### config.mk
export PLATFORM = ihp-sg13g2
export DESIGN_NAME = load_store_unit_flat
export DESIGN_NICKNAME = d
export VERILOG_FILES = /design/src/rtl/load_store_unit_if.sv /design/src/rtl/load_store_unit.sv /design/src/flat_wrapper.sv
export SDC_FILE = /design/constraint.sdc
export NUM_CORES = 1
export LEC_CHECK = 0
export BUFFER_PORTS_ARGS = -buffer_cell sg13g2_buf_4
export CAP_MARGIN = 40
export CORE_ASPECT_RATIO = 0.8
export CORE_MARGIN = 35
export CORE_UTILIZATION = 40
export CTS_CLUSTER_SIZE = 5
export DETAILED_ROUTE_END_ITERATION = 16
export HOLD_SLACK_MARGIN = 0.02
export PLACE_DENSITY = 0.75
export SLEW_MARGIN = 20
export SYNTH_ARGS = -nofsm -noshare
export SYNTH_HDL_FRONTEND = slang
export SYNTH_SLANG_ARGS = --single-unit
### constraint.sdc
create_clock -name clk -period 1.5 [get_ports clk]
set_input_delay 0.075 -clock clk [delete_from_list [all_inputs] [get_ports clk]]
set_output_delay 0.075 -clock clk [all_outputs]
set_load 0.03 [all_outputs]
### src/rtl/load_store_unit_if.sv
// Data-memory bus between the load/store unit (master) and memory (slave).
// The request fields are held stable while mem_req is high. Read data is sampled when mem_ack is high.
interface load_store_unit_if #(
    parameter int XLEN = 32
);
    logic            mem_req;
    logic            mem_we;
    logic [XLEN-1:0] mem_addr;
    logic [3:0]      mem_be;
    logic [XLEN-1:0] mem_wdata;
    logic            mem_ack;
    logic [XLEN-1:0] mem_rdata;

    modport master (
        output mem_req, mem_we, mem_addr, mem_be, mem_wdata,
        input  mem_ack, mem_rdata
    );

    modport slave (
        input  mem_req, mem_we, mem_addr, mem_be, mem_wdata,
        output mem_ack, mem_rdata
    );
endinterface

### src/rtl/load_store_unit.sv
// MW-stage load/store unit: one memory access per accepted instruction over a req/ack bus.
// The access ends with a one-cycle valid pulse. err qualifies the pulse.
module load_store_unit #(
    parameter int XLEN           = 32,
    parameter int TIMEOUT_CYCLES = 16
) (
    input  logic                 clk,
    input  logic                 rst_n,
    input  logic                 start,
    input  logic                 is_load,
    input  logic                 is_store,
    input  logic [2:0]           funct3,
    input  logic [XLEN-1:0]      addr,
    input  logic [XLEN-1:0]      wdata,
    load_store_unit_if.master    bus,
    output logic                 valid,
    output logic [XLEN-1:0]      rdata,
    output logic                 err,
    output logic                 busy
);
    localparam int CNT_W = (TIMEOUT_CYCLES < 2) ? 1 : $clog2(TIMEOUT_CYCLES + 1);
    localparam bit TO_EN = (TIMEOUT_CYCLES != 0);
    localparam logic [CNT_W-1:0] TO_LIMIT = CNT_W'(TIMEOUT_CYCLES);

    typedef enum logic [1:0] {
        ST_IDLE = 2'd0,
        ST_BUS  = 2'd1,
        ST_DONE = 2'd2
    } state_e;

    state_e            state_q, state_d;
    logic [CNT_W-1:0]  cnt_q, cnt_d, cnt_inc_s;
    logic              is_load_q, is_load_d;
    logic [2:0]        funct3_q, funct3_d;
    logic [1:0]        lane_q, lane_d;
    logic              mem_req_q, mem_req_d;
    logic              mem_we_q, mem_we_d;
    logic [XLEN-1:0]   mem_addr_q, mem_addr_d;
    logic [3:0]        mem_be_q, mem_be_d;
    logic [XLEN-1:0]   mem_wdata_q, mem_wdata_d;
    logic              valid_q, valid_d;
    logic [XLEN-1:0]   rdata_q, rdata_d;
    logic              err_q, err_d;
    logic              busy_q, busy_d;

    function automatic logic req_legal(input logic ld, input logic [2:0] f3, input logic [1:0] lane);
        logic f3_ok;
        logic aligned;
        if (ld) begin
            f3_ok = (f3 == 3'b000) || (f3 == 3'b001) || (f3 == 3'b010) ||
                    (f3 == 3'b100) || (f3 == 3'b101);
        end else begin
            f3_ok = (f3 == 3'b000) || (f3 == 3'b001) || (f3 == 3'b010);
        end
        case (f3[1:0])
            2'b01:   aligned = ~lane[0];
            2'b10:   aligned = (lane == 2'b00);
            default: aligned = 1'b1;
        endcase
        return f3_ok && aligned;
    endfunction

    function automatic logic [3:0] access_be(input logic [2:0] f3, input logic [1:0] lane);
        case (f3[1:0])
            2'b00:   return 4'b0001 << lane;
            2'b01:   return 4'b0011 << {lane[1], 1'b0};
            default: return 4'b1111;
        endcase
    endfunction

    function automatic logic [XLEN-1:0] store_lanes(input logic [2:0] f3, input logic [XLEN-1:0] d);
        case (f3[1:0])
            2'b00:   return {4{d[7:0]}};
            2'b01:   return {2{d[15:0]}};
            default: return d;
        endcase
    endfunction

    function automatic logic [XLEN-1:0] load_extract(input logic [2:0] f3, input logic [1:0] lane,
                                                     input logic [XLEN-1:0] d);
        logic [XLEN-1:0] byte_sh;
        logic [XLEN-1:0] half_sh;
        byte_sh = d >> {lane, 3'b000};
        half_sh = d >> {lane[1], 4'b0000};
        case (f3)
            3'b000:  return {{24{byte_sh[7]}}, byte_sh[7:0]};
            3'b100:  return {24'h000000, byte_sh[7:0]};
            3'b001:  return {{16{half_sh[15]}}, half_sh[15:0]};
            3'b101:  return {16'h0000, half_sh[15:0]};
            default: return d;
        endcase
    endfunction

    assign cnt_inc_s = cnt_q + CNT_W'(1);

    // Next-state and registered-output computation
    always_comb begin
        state_d     = state_q;
        cnt_d       = cnt_q;
        is_load_d   = is_load_q;
        funct3_d    = funct3_q;
        lane_d      = lane_q;
        mem_req_d   = mem_req_q;
        mem_we_d    = mem_we_q;
        mem_addr_d  = mem_addr_q;
        mem_be_d    = mem_be_q;
        mem_wdata_d = mem_wdata_q;
        rdata_d     = rdata_q;
        err_d       = err_q;
        case (state_q)
            ST_IDLE: begin
                if (start && (is_load ^ is_store)) begin
                    is_load_d   = is_load;
                    funct3_d    = funct3;
                    lane_d      = addr[1:0];
                    mem_we_d    = is_store;
                    mem_addr_d  = {addr[XLEN-1:2], 2'b00};
                    mem_be_d    = access_be(funct3, addr[1:0]);
                    mem_wdata_d = store_lanes(funct3, wdata);
                    cnt_d       = '0;
                    if (req_legal(is_load, funct3, addr[1:0])) begin
                        state_d   = ST_BUS;
                        mem_req_d = 1'b1;
                    end else begin
                        // Rejected before touching the bus; a store keeps the previous load result
                        state_d = ST_DONE;
                        err_d   = 1'b1;
                        if (is_load) begin
                            rdata_d = '0;
                        end else begin
                            rdata_d = rdata_q;
                        end
                    end
                end else begin
                    state_d = ST_IDLE;
                end
            end
            ST_BUS: begin
                // An ack in the expiring cycle still counts as a normal completion
                if (bus.mem_ack) begin
                    state_d   = ST_DONE;
                    mem_req_d = 1'b0;
                    err_d     = 1'b0;
                    if (is_load_q) begin
                        rdata_d = load_extract(funct3_q, lane_q, bus.mem_rdata);
                    end else begin
                        rdata_d = rdata_q;
                    end
                end else if (TO_EN && (cnt_inc_s == TO_LIMIT)) begin
                    state_d   = ST_DONE;
                    mem_req_d = 1'b0;
                    err_d     = 1'b1;
                    rdata_d   = '0;
                end else begin
                    cnt_d = cnt_inc_s;
                end
            end
            ST_DONE: begin
                state_d = ST_IDLE;
            end
            default: begin
                state_d   = ST_IDLE;
                mem_req_d = 1'b0;
            end
        endcase
        valid_d = (state_d == ST_DONE);
        busy_d  = (state_d != ST_IDLE);
    end

    // State and output registers
    always_ff @(posedge clk or negedge rst_n) begin
        if (!rst_n) begin
            state_q     <= ST_IDLE;
            cnt_q       <= '0;
            is_load_q   <= 1'b0;
            funct3_q    <= 3'b000;
            lane_q      <= 2'b00;
            mem_req_q   <= 1'b0;
            mem_we_q    <= 1'b0;
            mem_addr_q  <= '0;
            mem_be_q    <= 4'b0000;
            mem_wdata_q <= '0;
            valid_q     <= 1'b0;
            rdata_q     <= '0;
            err_q       <= 1'b0;
            busy_q      <= 1'b0;
        end else begin
            state_q     <= state_d;
            cnt_q       <= cnt_d;
            is_load_q   <= is_load_d;
            funct3_q    <= funct3_d;
            lane_q      <= lane_d;
            mem_req_q   <= mem_req_d;
            mem_we_q    <= mem_we_d;
            mem_addr_q  <= mem_addr_d;
            mem_be_q    <= mem_be_d;
            mem_wdata_q <= mem_wdata_d;
            valid_q     <= valid_d;
            rdata_q     <= rdata_d;
            err_q       <= err_d;
            busy_q      <= busy_d;
        end
    end

    assign bus.mem_req   = mem_req_q;
    assign bus.mem_we    = mem_we_q;
    assign bus.mem_addr  = mem_addr_q;
    assign bus.mem_be    = mem_be_q;
    assign bus.mem_wdata = mem_wdata_q;
    assign valid         = valid_q;
    assign rdata         = rdata_q;
    assign err           = err_q;
    assign busy          = busy_q;
endmodule

### src/flat_wrapper.sv
// flat-port wrapper written by rule: the top's interface ports become plain ports
module load_store_unit_flat 
#(
    parameter int XLEN           = 32,
    parameter int TIMEOUT_CYCLES = 16
)
  (clk, rst_n, start, is_load, is_store, funct3, addr, wdata, valid, rdata, err, busy, bus_mem_req, bus_mem_we, bus_mem_addr, bus_mem_be, bus_mem_wdata, bus_mem_ack, bus_mem_rdata);
  load_store_unit_if #(.XLEN(XLEN)) bus_i ();
  input  logic clk;
  input  logic rst_n;
  input  logic start;
  input  logic is_load;
  input  logic is_store;
  input  logic [2:0] funct3;
  input  logic [XLEN-1:0] addr;
  input  logic [XLEN-1:0] wdata;
  output logic valid;
  output logic [XLEN-1:0] rdata;
  output logic err;
  output logic busy;
  output wire logic [$bits(bus_i.mem_req)-1:0] bus_mem_req;
  output wire logic [$bits(bus_i.mem_we)-1:0] bus_mem_we;
  output wire logic [$bits(bus_i.mem_addr)-1:0] bus_mem_addr;
  output wire logic [$bits(bus_i.mem_be)-1:0] bus_mem_be;
  output wire logic [$bits(bus_i.mem_wdata)-1:0] bus_mem_wdata;
  input wire logic [$bits(bus_i.mem_ack)-1:0] bus_mem_ack;
  input wire logic [$bits(bus_i.mem_rdata)-1:0] bus_mem_rdata;
  assign bus_mem_req = bus_i.mem_req;
  assign bus_mem_we = bus_i.mem_we;
  assign bus_mem_addr = bus_i.mem_addr;
  assign bus_mem_be = bus_i.mem_be;
  assign bus_mem_wdata = bus_i.mem_wdata;
  assign bus_i.mem_ack = bus_mem_ack;
  assign bus_i.mem_rdata = bus_mem_rdata;
  load_store_unit #(.XLEN(XLEN), .TIMEOUT_CYCLES(TIMEOUT_CYCLES)) u_core (.clk(clk), .rst_n(rst_n), .start(start), .is_load(is_load), .is_store(is_store), .funct3(funct3), .addr(addr), .wdata(wdata), .bus(bus_i), .valid(valid), .rdata(rdata), .err(err), .busy(busy));
endmodule
==> impl_results.md, run 1 <==
- CP max stage cell: dfrbpq_1
- Max-fanout violation count: 1
- Post-synthesis xor/xnor area fraction: 0.00142
- Failing checks: fanout limit
- Crit path required time: 1.74 ns
- Post-CTS Setup Bufs: 0
- Share of layout cells above drive strength 1: 0.289
- RD Place Congestion: 0.587
- Clock buffer depth: 3
- Root Buffer: buf_8
- DRT Metal2 WL: 17,200 um
- Worst R2R Path Depth: 7
- Fmax: 0.716 GHz
- Die X: 249 um
- Levels on crit path: 7
- Unrepaired setup endpoints after global routing: no
- Syn Inst Count: 536
- Max FO, Critical Path: 8
- Period minus WS final: 1.40 ns
- Htree depth: 5
- Commonest cells post-synth: 115 x dfrbpq_1, 71 x a21oi_1, 67 x nand2_1, 49 x mux2_1, 45 x a21o_1
- Most frequent cell after synthesis: dfrbpq_1
- Share of the synthesized area in the top cell type: 0.552
- Clock Sink Count: 115
- CTS buffer count: 49
- Worst path buffer plus inverter count: 2
- First-pass GRT wire length: 46,800 um
- DR top layer: Metal4
- Largest family of logic cells by synthesized area: compound AO/OA/AOI/OAI gates
- Core box area: ~0.025 mm^2
- Pwr Total: between 10,000 and 15,000 uW
- CP cell instances: nand4_1, or2_1, nand2_2, nand4_1, buf_1, buf_2, a21o_1
- TNS Setup: 0 ns
- Number of well taps: 0
- Post-synthesis mux area share: 0.0983
- Clock Latency Late Sink: 0.36 ns
- Flop-to-flop setup slack: between 0.1 and 0.15 ns
- Clk slew on worst S/H paths: 0.02 ns
- Yosys warning count: 1
- Vias in the first global route: 5,917
- Routed wire per std cell: 34.7 um
- Ys flop type: dfrbpq_1
- Sequential-to-total area share from yosys stat: 0.552
- Routed Antenna Nets: 0
- Largest net degree at the start of global routing: 17
- Gr ovfl total: 0
- Critical path's largest stage delay: 0.22 ns
- Vias per cell: 5.97
- Fin Clk Skew: 0.00703 ns
- First-pass iteration count of the detailed router: 4
- Chip height: 213 um
- Static Leak: ~0.72 uW
- Area after DPL: 0.0133 mm^2
- P&R area growth vs syn: 60.7%
- Outcome: finished, violations left
- Setup violators final: 0
- Rows: 37
- ANT cells: 0
- Hold path cells: 3
- Post-route clock period utilization: 0.931
- Metal4 wire len: 1550 um
- Setup CP Type: reg -> reg
- Startpoint Class: flop
- Io pins: 210
- DIE AREA: 0.0529 mm^2
- Initial antenna violation count: 0
- DP Wirelength: 24,600 um
- Syn avg cell area: about 19 um^2
- CP dominant cell by count: nand4_1
- Total Routed Length: 32,500 um
- Syn Std Cell Area: between 0.01 and 0.015 mm^2
- Cell area after layout: 0.0164 mm^2
- PD cells: between 700 and 800 mW/mm^2
- Max transition margin: 0.858
- Fin. Hold Viols: 0
- IO buf count: 207
- Leading area contributor after synthesis: dfrbpq_1
- Via count: roughly 5,600
- Starting DRT DRC Count: around 470
- CTS tree: built
- Critical Path AT: 1.64 ns
- Seq cells post-synth: about 120
- Max-slew violations: 0
- Total GRT Usage: 0.0795
- Hold crit path type: in -> reg
- Simple-gate share of the synthesized area: 0.124
- Wire length on Metal3: 13,700 um
- CP delay by family, top: simple AND/OR/NAND/NOR gates
- Nets: 1,029
- Element type at the critical path end: flop
- Worst vdd ir: 8.29 mV
- Max Cap Viol: 0
- Area contributors post-synth: dfrbpq_1 55%, mux2_1 8.7%, a21oi_1 6.3%, a21o_1 5.6%, nand2_1 4.8%
- Smallest hold slack: between 0.03 and 0.04 ns
- Slew @ Worst Pin: approximately 0.36 ns
- # DRC: 0
- Area fraction in compound gates after synthesis: 0.168
- Starting density of the core: 0.410
- Distinct cell type count after synthesis: 33
==> registers in the layout, indices dropped and copies added (netlist names) <==
name                  count
u_core.is_load_q          1
u_core.rdata             32
u_core.funct3_q           3
u_core.bus.mem_be         4
u_core.state_q            2
u_core.bus.mem_wdata     32
u_core.bus.mem_we         1
u_core.err                1
u_core.cnt_q              5
u_core.lane_q             2
u_core.busy               1
u_core.bus.mem_req        1
u_core.bus.mem_addr      30
==> what timing repair did <==
item / in CTS / in global routing
setup endpoints to repair: 0 / 2
endpoints found under the hold margin: 100 / 0
hold buffers: 95 / 0
resized for setup: 0 / 1
==> where the power goes <==
group / switching (uW) / internal, uW
registers: 326 / 5140
clock network: 1220 / 3180
logic: 1640 / 1480
==> worst paths after layout <==
| path | from | to |
|---|---|---|
| worst max-delay path | u_core.cnt_q[2] | u_core.rdata[0] |
| worst min-delay path | wdata[15] | u_core.bus.mem_wdata[15] |
| worst max register to register | u_core.cnt_q[2] | u_core.rdata[0] |
| worst min register to register | u_core.cnt_q[4] | u_core.cnt_q[4] |
| max in group asynchronous | rst_n | u_core.bus.mem_wdata[7] |
| min in group asynchronous | rst_n | u_core.bus.mem_wdata[10] |
==> cell usage in the layout, fill, tap and decap left out, types with 20 or more instances in the layout <==
master | netlist | final
a21o_1 | 45 | 45
a21oi_1 | 71 | 71
buf_1 | 22 | 69
buf_4 | 7 | 209
buf_8 | 2 | 33
dfrbpq_1 | 115 | 115
dlygate4sd3_1 | 0 | 95
inv_1 | 7 | 20
mux2_1 | 49 | 49
nand2_1 | 67 | 67
nor2b_1 | 26 | 26
o21ai_1 | 40 | 40
==> layer usage <==
metal / vias to the layer above / global-route usage
Metal4: 0 / 0.00268
Metal5: - / 0
Metal2: 2618 / 0.204
Metal3: 202 / 0.120
Metal1: 2758 / -
==> per-stage QoR <==
| stage | worst slack, ns | std cells | util |
|---|---|---|---|
| 2_1_floorplan | 0.425 | 537 | - |
| 3_3_place_gp | 0.266 | 778 | 0.533 |
| 6_report | 0.104 | 935 | 0.658 |
| 3_5_place_dp | 0.122 | 778 | 0.533 |
| 4_1_cts | 0.0984 | 935 | 0.658 |
| 5_1_grt | 0.0274 | 935 | 0.658 |
==> cell type report <==
cell class                      count  area, um^2
Clock buffer                       49        1500
Clock inverter                     13        70.8
Fill cell                        1099        8510
Inverter                            7        38.1
Multi-Input combinational cell    370        4000
Sequential cell                   115        5630
Tie cell                            2        14.5
Timing Repair Buffer              379        5140
==> logic make-up (layout without fill, tap and decap cells) <==
group           Yosys count  count (layout)
compound gates          167             167
xor+xnor                  1               1
buf+inv                  50             448
flops                   115             115
mux                      52              52
other cells               1               2
simple gates            150             150
==> tightest hold or removal path, cell delays in order <==
cell and delay, ns:
buf_4 0.07, mux2_1 0.10, mux2_1 0.09
Power figures use the tool's default switching activity.
==> inputs of run 2 (changes only) <==
--- a/config.mk
+++ b/config.mk
@@ -14,6 +14,7 @@
 export DETAILED_ROUTE_END_ITERATION = 16
 export HOLD_SLACK_MARGIN = 0.02
 export PLACE_DENSITY = 0.75
+export REMOVE_ABC_BUFFERS = 1
 export SLEW_MARGIN = 20
 export SYNTH_ARGS = -nofsm -noshare
 export SYNTH_HDL_FRONTEND = slang
==> run 2 against run 1 <==
  * The run still ends with fanout limit unresolved
  * Hold slack improved by 0.020 ns
  * Wire length decreased by 1.2%
  * Cell count decreased by 0.11%
  * Combinational power about the same
  * Worst setup slack improved by 0.12 ns
  * Final area increased by 0.22%
  * Non-clock buffer count decreased by 1
  * Global-route usage decreased by 0.11 points
  * First-iteration DRC count decreased by 43%
  * Sequential share of layout area decreased by 0.076 points
  * Via count decreased by 3.4%
  * Largest power group unchanged
==> impl_results.md, run 2 (synthesized netlist as in run 1, its figures left out) <==
- Most common cell after layout, fill and taps aside: buf_4
- Area after DPL: 0.0133 mm^2 (about the same)
- Vias in the first global route: 5,808 (-1.8%)
- DIE AREA: 0.0529 mm^2 (unchanged)
- First-pass GRT wire length: 46,200 um (-1.2%)
- PD cells: 792 mW/mm^2 (about the same)
- P&R area growth vs syn: 61.1%
- CP cell instances: nand4_1, or2_1, nand2_2, nand4_1, buf_2, buf_1, a21o_1
- Cell area after layout: 0.0164 mm^2 (+0.22%)
- FF+latch area: 0.00563 mm^2 (unchanged)
- Setup CP Type: reg -> reg
- Hold crit path type: in -> reg
- Outcome: finished, violations left
- Combinational share of power: 0.239 (about the same)
- CTS buffer count: 49 (unchanged)
- Wire length on Metal3: 14,000 um (+2.2%)
- Fin Clk Skew: 0.0103 ns (+0.00327 ns)
- Rows: 37 (unchanged)
- Clock buffer depth: 3 (unchanged)
- Setup violators final: 0 (unchanged)
- Reg-to-Reg Start: u_core.cnt_q[2]
- Starting DRT DRC Count: 271 (-43%)
- Fmax: 0.785 GHz (+9.5%)
- Routed wire per std cell: 34.3 um (-1.1%)
- Hold path cells: 4 (+1)
- Hold path endpoint: u_core.rdata[11]
- RR Endpoint: u_core.rdata[12]
- Post-route clock period utilization: 0.850 (-0.0811)
- Sw Pwr: 3200 uW (+0.33%)
- Startpoint Class: flop
- Via count: 5,389 (-3.4%)
- Most frequent cells in the layout: 209 x buf_4, 115 x dfrbpq_1, 97 x dlygate4sd3_1
- CP max stage cell: dfrbpq_1
- Chip height: 213 um (unchanged)
- Clock Sink Count: 115 (unchanged)
- Flop-to-flop setup slack: 0.23 ns (+0.12 ns)
- Root Buffer: buf_8
- ANT cells: 0 (unchanged)
- Nets: 1,028 (-0.097%)
- Largest net degree at the start of global routing: 17 (unchanged)
- Core box area: 0.0249 mm^2 (unchanged)
- Max-fanout violation count: 1 (unchanged)
- CP dominant cell by count: nand4_1
- Initial antenna violation count: 0 (unchanged)
- CTS tree: built
- Worst R2R Path Depth: 7 (unchanged)
- FILL cells: 1,116 (+1.5%)
- First-pass iteration count of the detailed router: 4 (unchanged)
- DRT Metal2 WL: 17,600 um (+2.3%)
- Reg power frac: 0.421 (about the same)
- Unrepaired setup endpoints after global routing: no
- Die X: 249 um (unchanged)
- Vias per cell: 5.77 (-3.3%)
- DP Wirelength: 24,400 um (-0.88%)
- Sw Ratio: 0.246 (+0.000398)
- Share of layout cells above drive strength 1: 0.296 (+0.00673)
- Io pins: 210 (unchanged)
- # DRC: 0 (unchanged)
- Slew @ Worst Pin: 0.318 ns (-0.0397 ns)
- TNS Setup: 0 ns (unchanged)
- Multi-input gate area: 0.00400 mm^2 (unchanged)
- Max transition margin: 0.873 (+0.0158)
- Starting density of the core: 0.410 (unchanged)
- Element type at the critical path end: flop
- Int Power: 9810 uW (+0.11%)
- Period minus WS final: 1.27 ns (-0.122 ns)
- Fin. Hold Viols: 0 (unchanged)
- Clk pwr share: 0.340 (about the same)
- Failing checks: fanout limit
- Critical path's largest stage delay: 0.21 ns (about the same)
- Max FO, Critical Path: 7 (-1)
- Htree depth: 5 (unchanged)
- Routed Antenna Nets: 0 (unchanged)
- Static Leak: 0.715 uW (-0.54%)
- Post-layout util: 0.660 (+0.00146)
- Number of well taps: 0 (unchanged)
- IO buf count: 207 (unchanged)
- Clk slew on worst S/H paths: 0.02 ns (about the same)
- Max-slew violations: 0 (unchanged)
- Worst vdd ir: 10.7 mV (+29%)
- Gr ovfl total: 0 (unchanged)
- Max Cap Viol: 0 (unchanged)
- Crit path required time: 1.74 ns (about the same)
- Total Routed Length: 32,100 um (-1.2%)
- Critical Path AT: 1.51 ns (-0.13 ns)
- Total GRT Usage: 0.0783 (-0.00113)
- Hold_sp: bus_mem_rdata[11]
- Metal4 wire len: 459 um (-70%)
- RD Place Congestion: 0.585 (-0.44%)
- Clock Latency Late Sink: 0.37 ns (about the same)
[run 2: how the worst max path moves through the flow]
stage	start	to	slack, ns	cells after the start
3_5_place_dp	u_core.cnt_q[2]	u_core.rdata[23]	0.26	7
2_1_floorplan	u_core.state_q[1]	u_core.bus.mem_be[1]	-0.92	4
5_1_grt	u_core.cnt_q[2]	u_core.rdata[12]	0.13	7
3_3_place_gp	u_core.state_q[0]	u_core.rdata[14]	0.31	6
6_report	u_core.cnt_q[2]	u_core.rdata[12]	0.23	7
4_1_cts	u_core.cnt_q[2]	u_core.rdata[12]	0.24	7
[run 2: what timing repair did]
action,4_1_cts,5_1_grt
hold endpoints to repair,100,0
gates resized for setup,0,0
setup buffers,0,0
hold buffers,97,0
[run 2: area by class of cell]
cell class,instances,area share
inverters,7,0.00232
flip-flops and latches,115,0.343
clock inverters,13,0.00431
repair buffers,378,0.315
multi-input cells,370,0.243
tie cells,2,0.000883
clock buffers,49,0.0915
[run 2: per-layer routing]
layer   track usage  part of all wire
Metal5            0           0.00041
Metal4      0.00106             0.014
Metal3        0.124              0.44
Metal2        0.195              0.55
[run 2: critical path, delay by kind of cell, from the launching register on]
kind | cells | cell delay [ns]
AO/OA/AOI/OAI | 1 | 0.15
buffers and inverters | 2 | 0.31
flip-flops | 1 | 0.21
AND/OR/NAND/NOR | 4 | 0.48
[run 2: power groups by stage]
| stage | sequential [uW] | clock (uW) | combinational, uW |
|---|---|---|---|
| 6_report | 5480 | 4420 | 3110 |
| 3_3_place_gp | 5460 | 0 | 2890 |
| 4_1_cts | 5470 | 4450 | 3120 |
| 3_5_place_dp | 5490 | 0 | 2930 |
| 5_1_grt | 5540 | 4620 | 3310 |
| 2_1_floorplan | 6070 | 0 | 810 |
[run 2: per-stage QoR]
stage                     setup slack [ns]  instances  power (uW)  hold slack [ns]
after floorplan                     -0.918        494        6880            0.149
after global placement               0.315        775        8350            0.250
after detailed placement             0.256        775        8430            0.256
after CTS                            0.237        934       13000           0.0394
after global routing                 0.129        934       13500           0.0225
final                                0.225        934       13000           0.0567
==> inputs of run 3 (changes only) <==
--- a/config.mk
+++ b/config.mk
@@ -5,6 +5,7 @@
 export SDC_FILE = /design/constraint.sdc
 export NUM_CORES = 1
 export LEC_CHECK = 0
+export ABC_AREA = 1
 export BUFFER_PORTS_ARGS = -buffer_cell sg13g2_buf_4
 export CAP_MARGIN = 40
 export CORE_ASPECT_RATIO = 0.8
==> constraint.sdc (replaced) <==
create_clock -name clk -period 1.3 [get_ports clk]
set_input_delay 0.065 -clock clk [delete_from_list [all_inputs] [get_ports clk]]
set_output_delay 0.065 -clock clk [all_outputs]
set_load 0.03 [all_outputs]
==> run 3 against run 2 <==
  * The flow still finishes with violations (fanout limit)
  * Register-to-register slack lost 0.15 ns
  * Cell count is 10% higher
  * Non-clock buffer count up 1
  * Worst setup slack lost 0.16 ns
  * Synthesized area up 0.84%
  * Combinational power up 3%
  * Total power rose by 11%
  * Utilization increased by 0.32 points
  * Count of clock-buffer cells in the layout is the same
  * Largest cell class unchanged
  * Largest power group unchanged
==> impl_results.md, run 3 <==
- Area after DPL: 0.0136 mm^2 (+2.1%)
- First-pass GRT wire length: 48,100 um (+4.1%)
- ANT cells: 0 (unchanged)
- DP Wirelength: 24,300 um (-0.15%)
- Area contributors post-synth: dfrbpq_1 55%, nand2_1 13%, mux2_1 7.9%, nand3_1 3.9%, a21oi_1 3.4%
- Clock Sink Count: 115 (unchanged)
- Ys flop type: dfrbpq_1
- Post-Place Cells: 877 (+13%)
- Starting density of the core: 0.411 (+0.00121)
- Sequential-to-total area share from yosys stat: 0.548 (-0.00457)
- First-pass iteration count of the detailed router: 4 (unchanged)
- Vias per cell: 5.70 (-1.1%)
- Element type at the critical path end: flop
- Fin Clk Skew: 0.00990 ns (-0.000397 ns)
- Crit path required time: 1.54 ns (-0.20 ns)
- Reg-to-Reg Start: u_core.state_q[1]
- Die X: 249 um (+0.30%)
- Final setup margin: 0.0693 ns (-0.156 ns)
- Outcome: finished, violations left
- Chip height: 213 um (+0.28%)
- # DRC: 0 (unchanged)
- Most frequent cells in the layout: 210 x buf_4, 180 x nand2_1, 115 x dfrbpq_1
- Clock buffer depth: 3 (unchanged)
- RD Place Congestion: 0.603 (+3.1%)
- Vias in the first global route: 5,928 (+2.1%)
- Max FO, Critical Path: 8 (+1)
- CTS buffer count: 49 (unchanged)
- Syn Std Cell Area: 0.0103 mm^2 (+0.84%)
- Static Leak: 0.702 uW (-1.8%)
- Dpl ws: 0.0855 ns (-0.171 ns)
- Setup violators final: 0 (unchanged)
- Largest net degree at the start of global routing: 17 (unchanged)
- Slew @ Worst Pin: 0.397 ns (+0.0795 ns)
- Commonest cells post-synth: 180 x nand2_1, 115 x dfrbpq_1, 48 x inv_1, 45 x mux2_1, 44 x nand3_1
- Max Cap Viol: 0 (unchanged)
- Fin. Hold Viols: 0 (unchanged)
- Crit path from: funct3[0]
- Failing checks: fanout limit
- Post-CTS Setup Bufs: 0 (unchanged)
- Root Buffer: buf_8
- Most frequent cell after synthesis: nand2_1
- Nets: 1,123 (+9.2%)
- Via count: 5,869 (+8.9%)
- DIE AREA: 0.0532 mm^2 (+0.58%)
- Clk slew on worst S/H paths: 0.03 ns (about the same)
- Total GRT Usage: 0.0826 (+0.00430)
- Routed Antenna Nets: 0 (unchanged)
- Distinct cell type count after synthesis: 28 (-15%)
- Period minus WS final: 1.23 ns
- Initial antenna violation count: 0 (unchanged)
- Share of layout cells above drive strength 1: 0.289 (-0.00687)
- Worst vdd ir: 10.8 mV (+1.1%)
- IO buf count: 207 (unchanged)
- Gr ovfl total: 0 (unchanged)
- Total Routed Length: 34,000 um (+6.0%)
- CTS tree: built
- Clock Latency Late Sink: 0.36 ns (about the same)
- Number of well taps: 0 (unchanged)
- Syn Inst Count: 625 (+17%)
- Setup CP Type: in -> reg
- Post-route clock period utilization: 0.947
- Routed wire per std cell: 33.0 um (-3.8%)
- Flop-to-flop setup slack: 0.08 ns (-0.15 ns)
- Yosys warning count: 1 (unchanged)
- Htree depth: 5 (unchanged)
- Fmax: 0.813 GHz
- Worst R2R Path Depth: 11 (+4)
- Leading area contributor after synthesis: dfrbpq_1
- Layout Cells excl Fill: 1,029 (+10%)
- Share of the synthesized area in the top cell type: 0.548 (-0.00457)
- Max transition margin: 0.842 (-0.0317)
- Seq cells post-synth: 115 (unchanged)
- P&R area growth vs syn: 61.4%
- Syn avg cell area: 16.5 um^2 (-14%)
- TNS Setup: 0 ns (unchanged)
- Cell area after layout: 0.0166 mm^2 (+1.0%)
- Rows: 37 (unchanged)
- Core box area: 0.0250 mm^2 (+0.54%)
- Critical Path AT: 1.47 ns (-0.04 ns)
- Starting DRT DRC Count: 310 (+14%)
- PD cells: 867 mW/mm^2 (+9.5%)
- RR Endpoint: u_core.rdata[21]
- Unrepaired setup endpoints after global routing: no
- Hold crit path type: in -> async
- Startpoint Class: input port
- Most common cell after layout, fill and taps aside: buf_4
- Io pins: 210 (unchanged)
- Max-fanout violation count: 1 (unchanged)
- Post-layout util: 0.663 (+0.00320)
- Max-slew violations: 0 (unchanged)
run 3: changes by cell type after synthesis, sizes merged, moves of 10 or more:
| cell | change |
|---|---|
| a21oi | -32 |
| inv | +44 |
| a21o | -41 |
| nand3 | +35 |
| nor2b | -24 |
| nor2 | +16 |
| nand2 | +124 |
| nand2b | -10 |
run 3: report_power, final:
group	internal, uW	switching, uW	total (uW)
combinational	1460	1740	3210
clock	3670	1490	5160
sequential	5720	311	6030
run 3: area by class of cell:
type                       count  area [um^2]
timing repair buffer         379         5150
clock buffer                  49         1500
multi-input combinational    420         3940
tie                            2         14.5
fill                        1175         8440
clock inverter                13         70.8
sequential                   115         5630
inverter                      51          287
run 3: how the worst max path moves through the flow:
stage | end | slack (ns) | cells after the start
after floorplan | u_core.bus.mem_wdata[23] | -2.70 | 7
after global placement | u_core.rdata[1] | 0.11 | 8
after detailed placement | u_core.rdata[1] | 0.09 | 8
after CTS | u_core.rdata[23] | 0.06 | 12
after global routing | u_core.rdata[23] | 0.002 | 11
final | u_core.rdata[21] | 0.07 | 11
run 3: metrics by stage:
| step | hold WS [ns] | power (uW) |
|---|---|---|
| final | 0.0262 | 14400 |
| after global routing | 0.0237 | 14900 |
| after CTS | 0.0203 | 14300 |
| after detailed placement | 0.246 | 9000 |
| after global placement | 0.242 | 8960 |
| after floorplan | 0.162 | 7510 |
run 3: logic make-up after synthesis:
logic type,after synthesis,synth area share
other,1,0.000705
buffers and inverters,89,0.0684
AOI/OAI and AO/OA,95,0.0887
muxes,45,0.0794
DFF,115,0.548
and+or+nand+nor,280,0.215
run 3: per-layer routing:
metal   wire length (um)  GRT usage
Metal5                 0          0
Metal4              1320    0.00349
Metal3             14000      0.122
Metal2             18700      0.215
run 3: what timing repair did:
action,CTS,global route
endpoints found under the setup margin,0,17
hold endpoints to repair,93,0
gates resized for setup,0,4
hold buffers,90,0
run 3: worst max-delay path: stages:
cell	delay, ns
buf_4	0.09
dlygate4sd3_1	0.44
nor2_1	0.08
nand2_1	0.04
nand2_1	0.08
o21ai_1	0.13
nand3_1	0.13
buf_4	0.13
buf_1	0.14
nand2_1	0.06
nand2_1	0.07
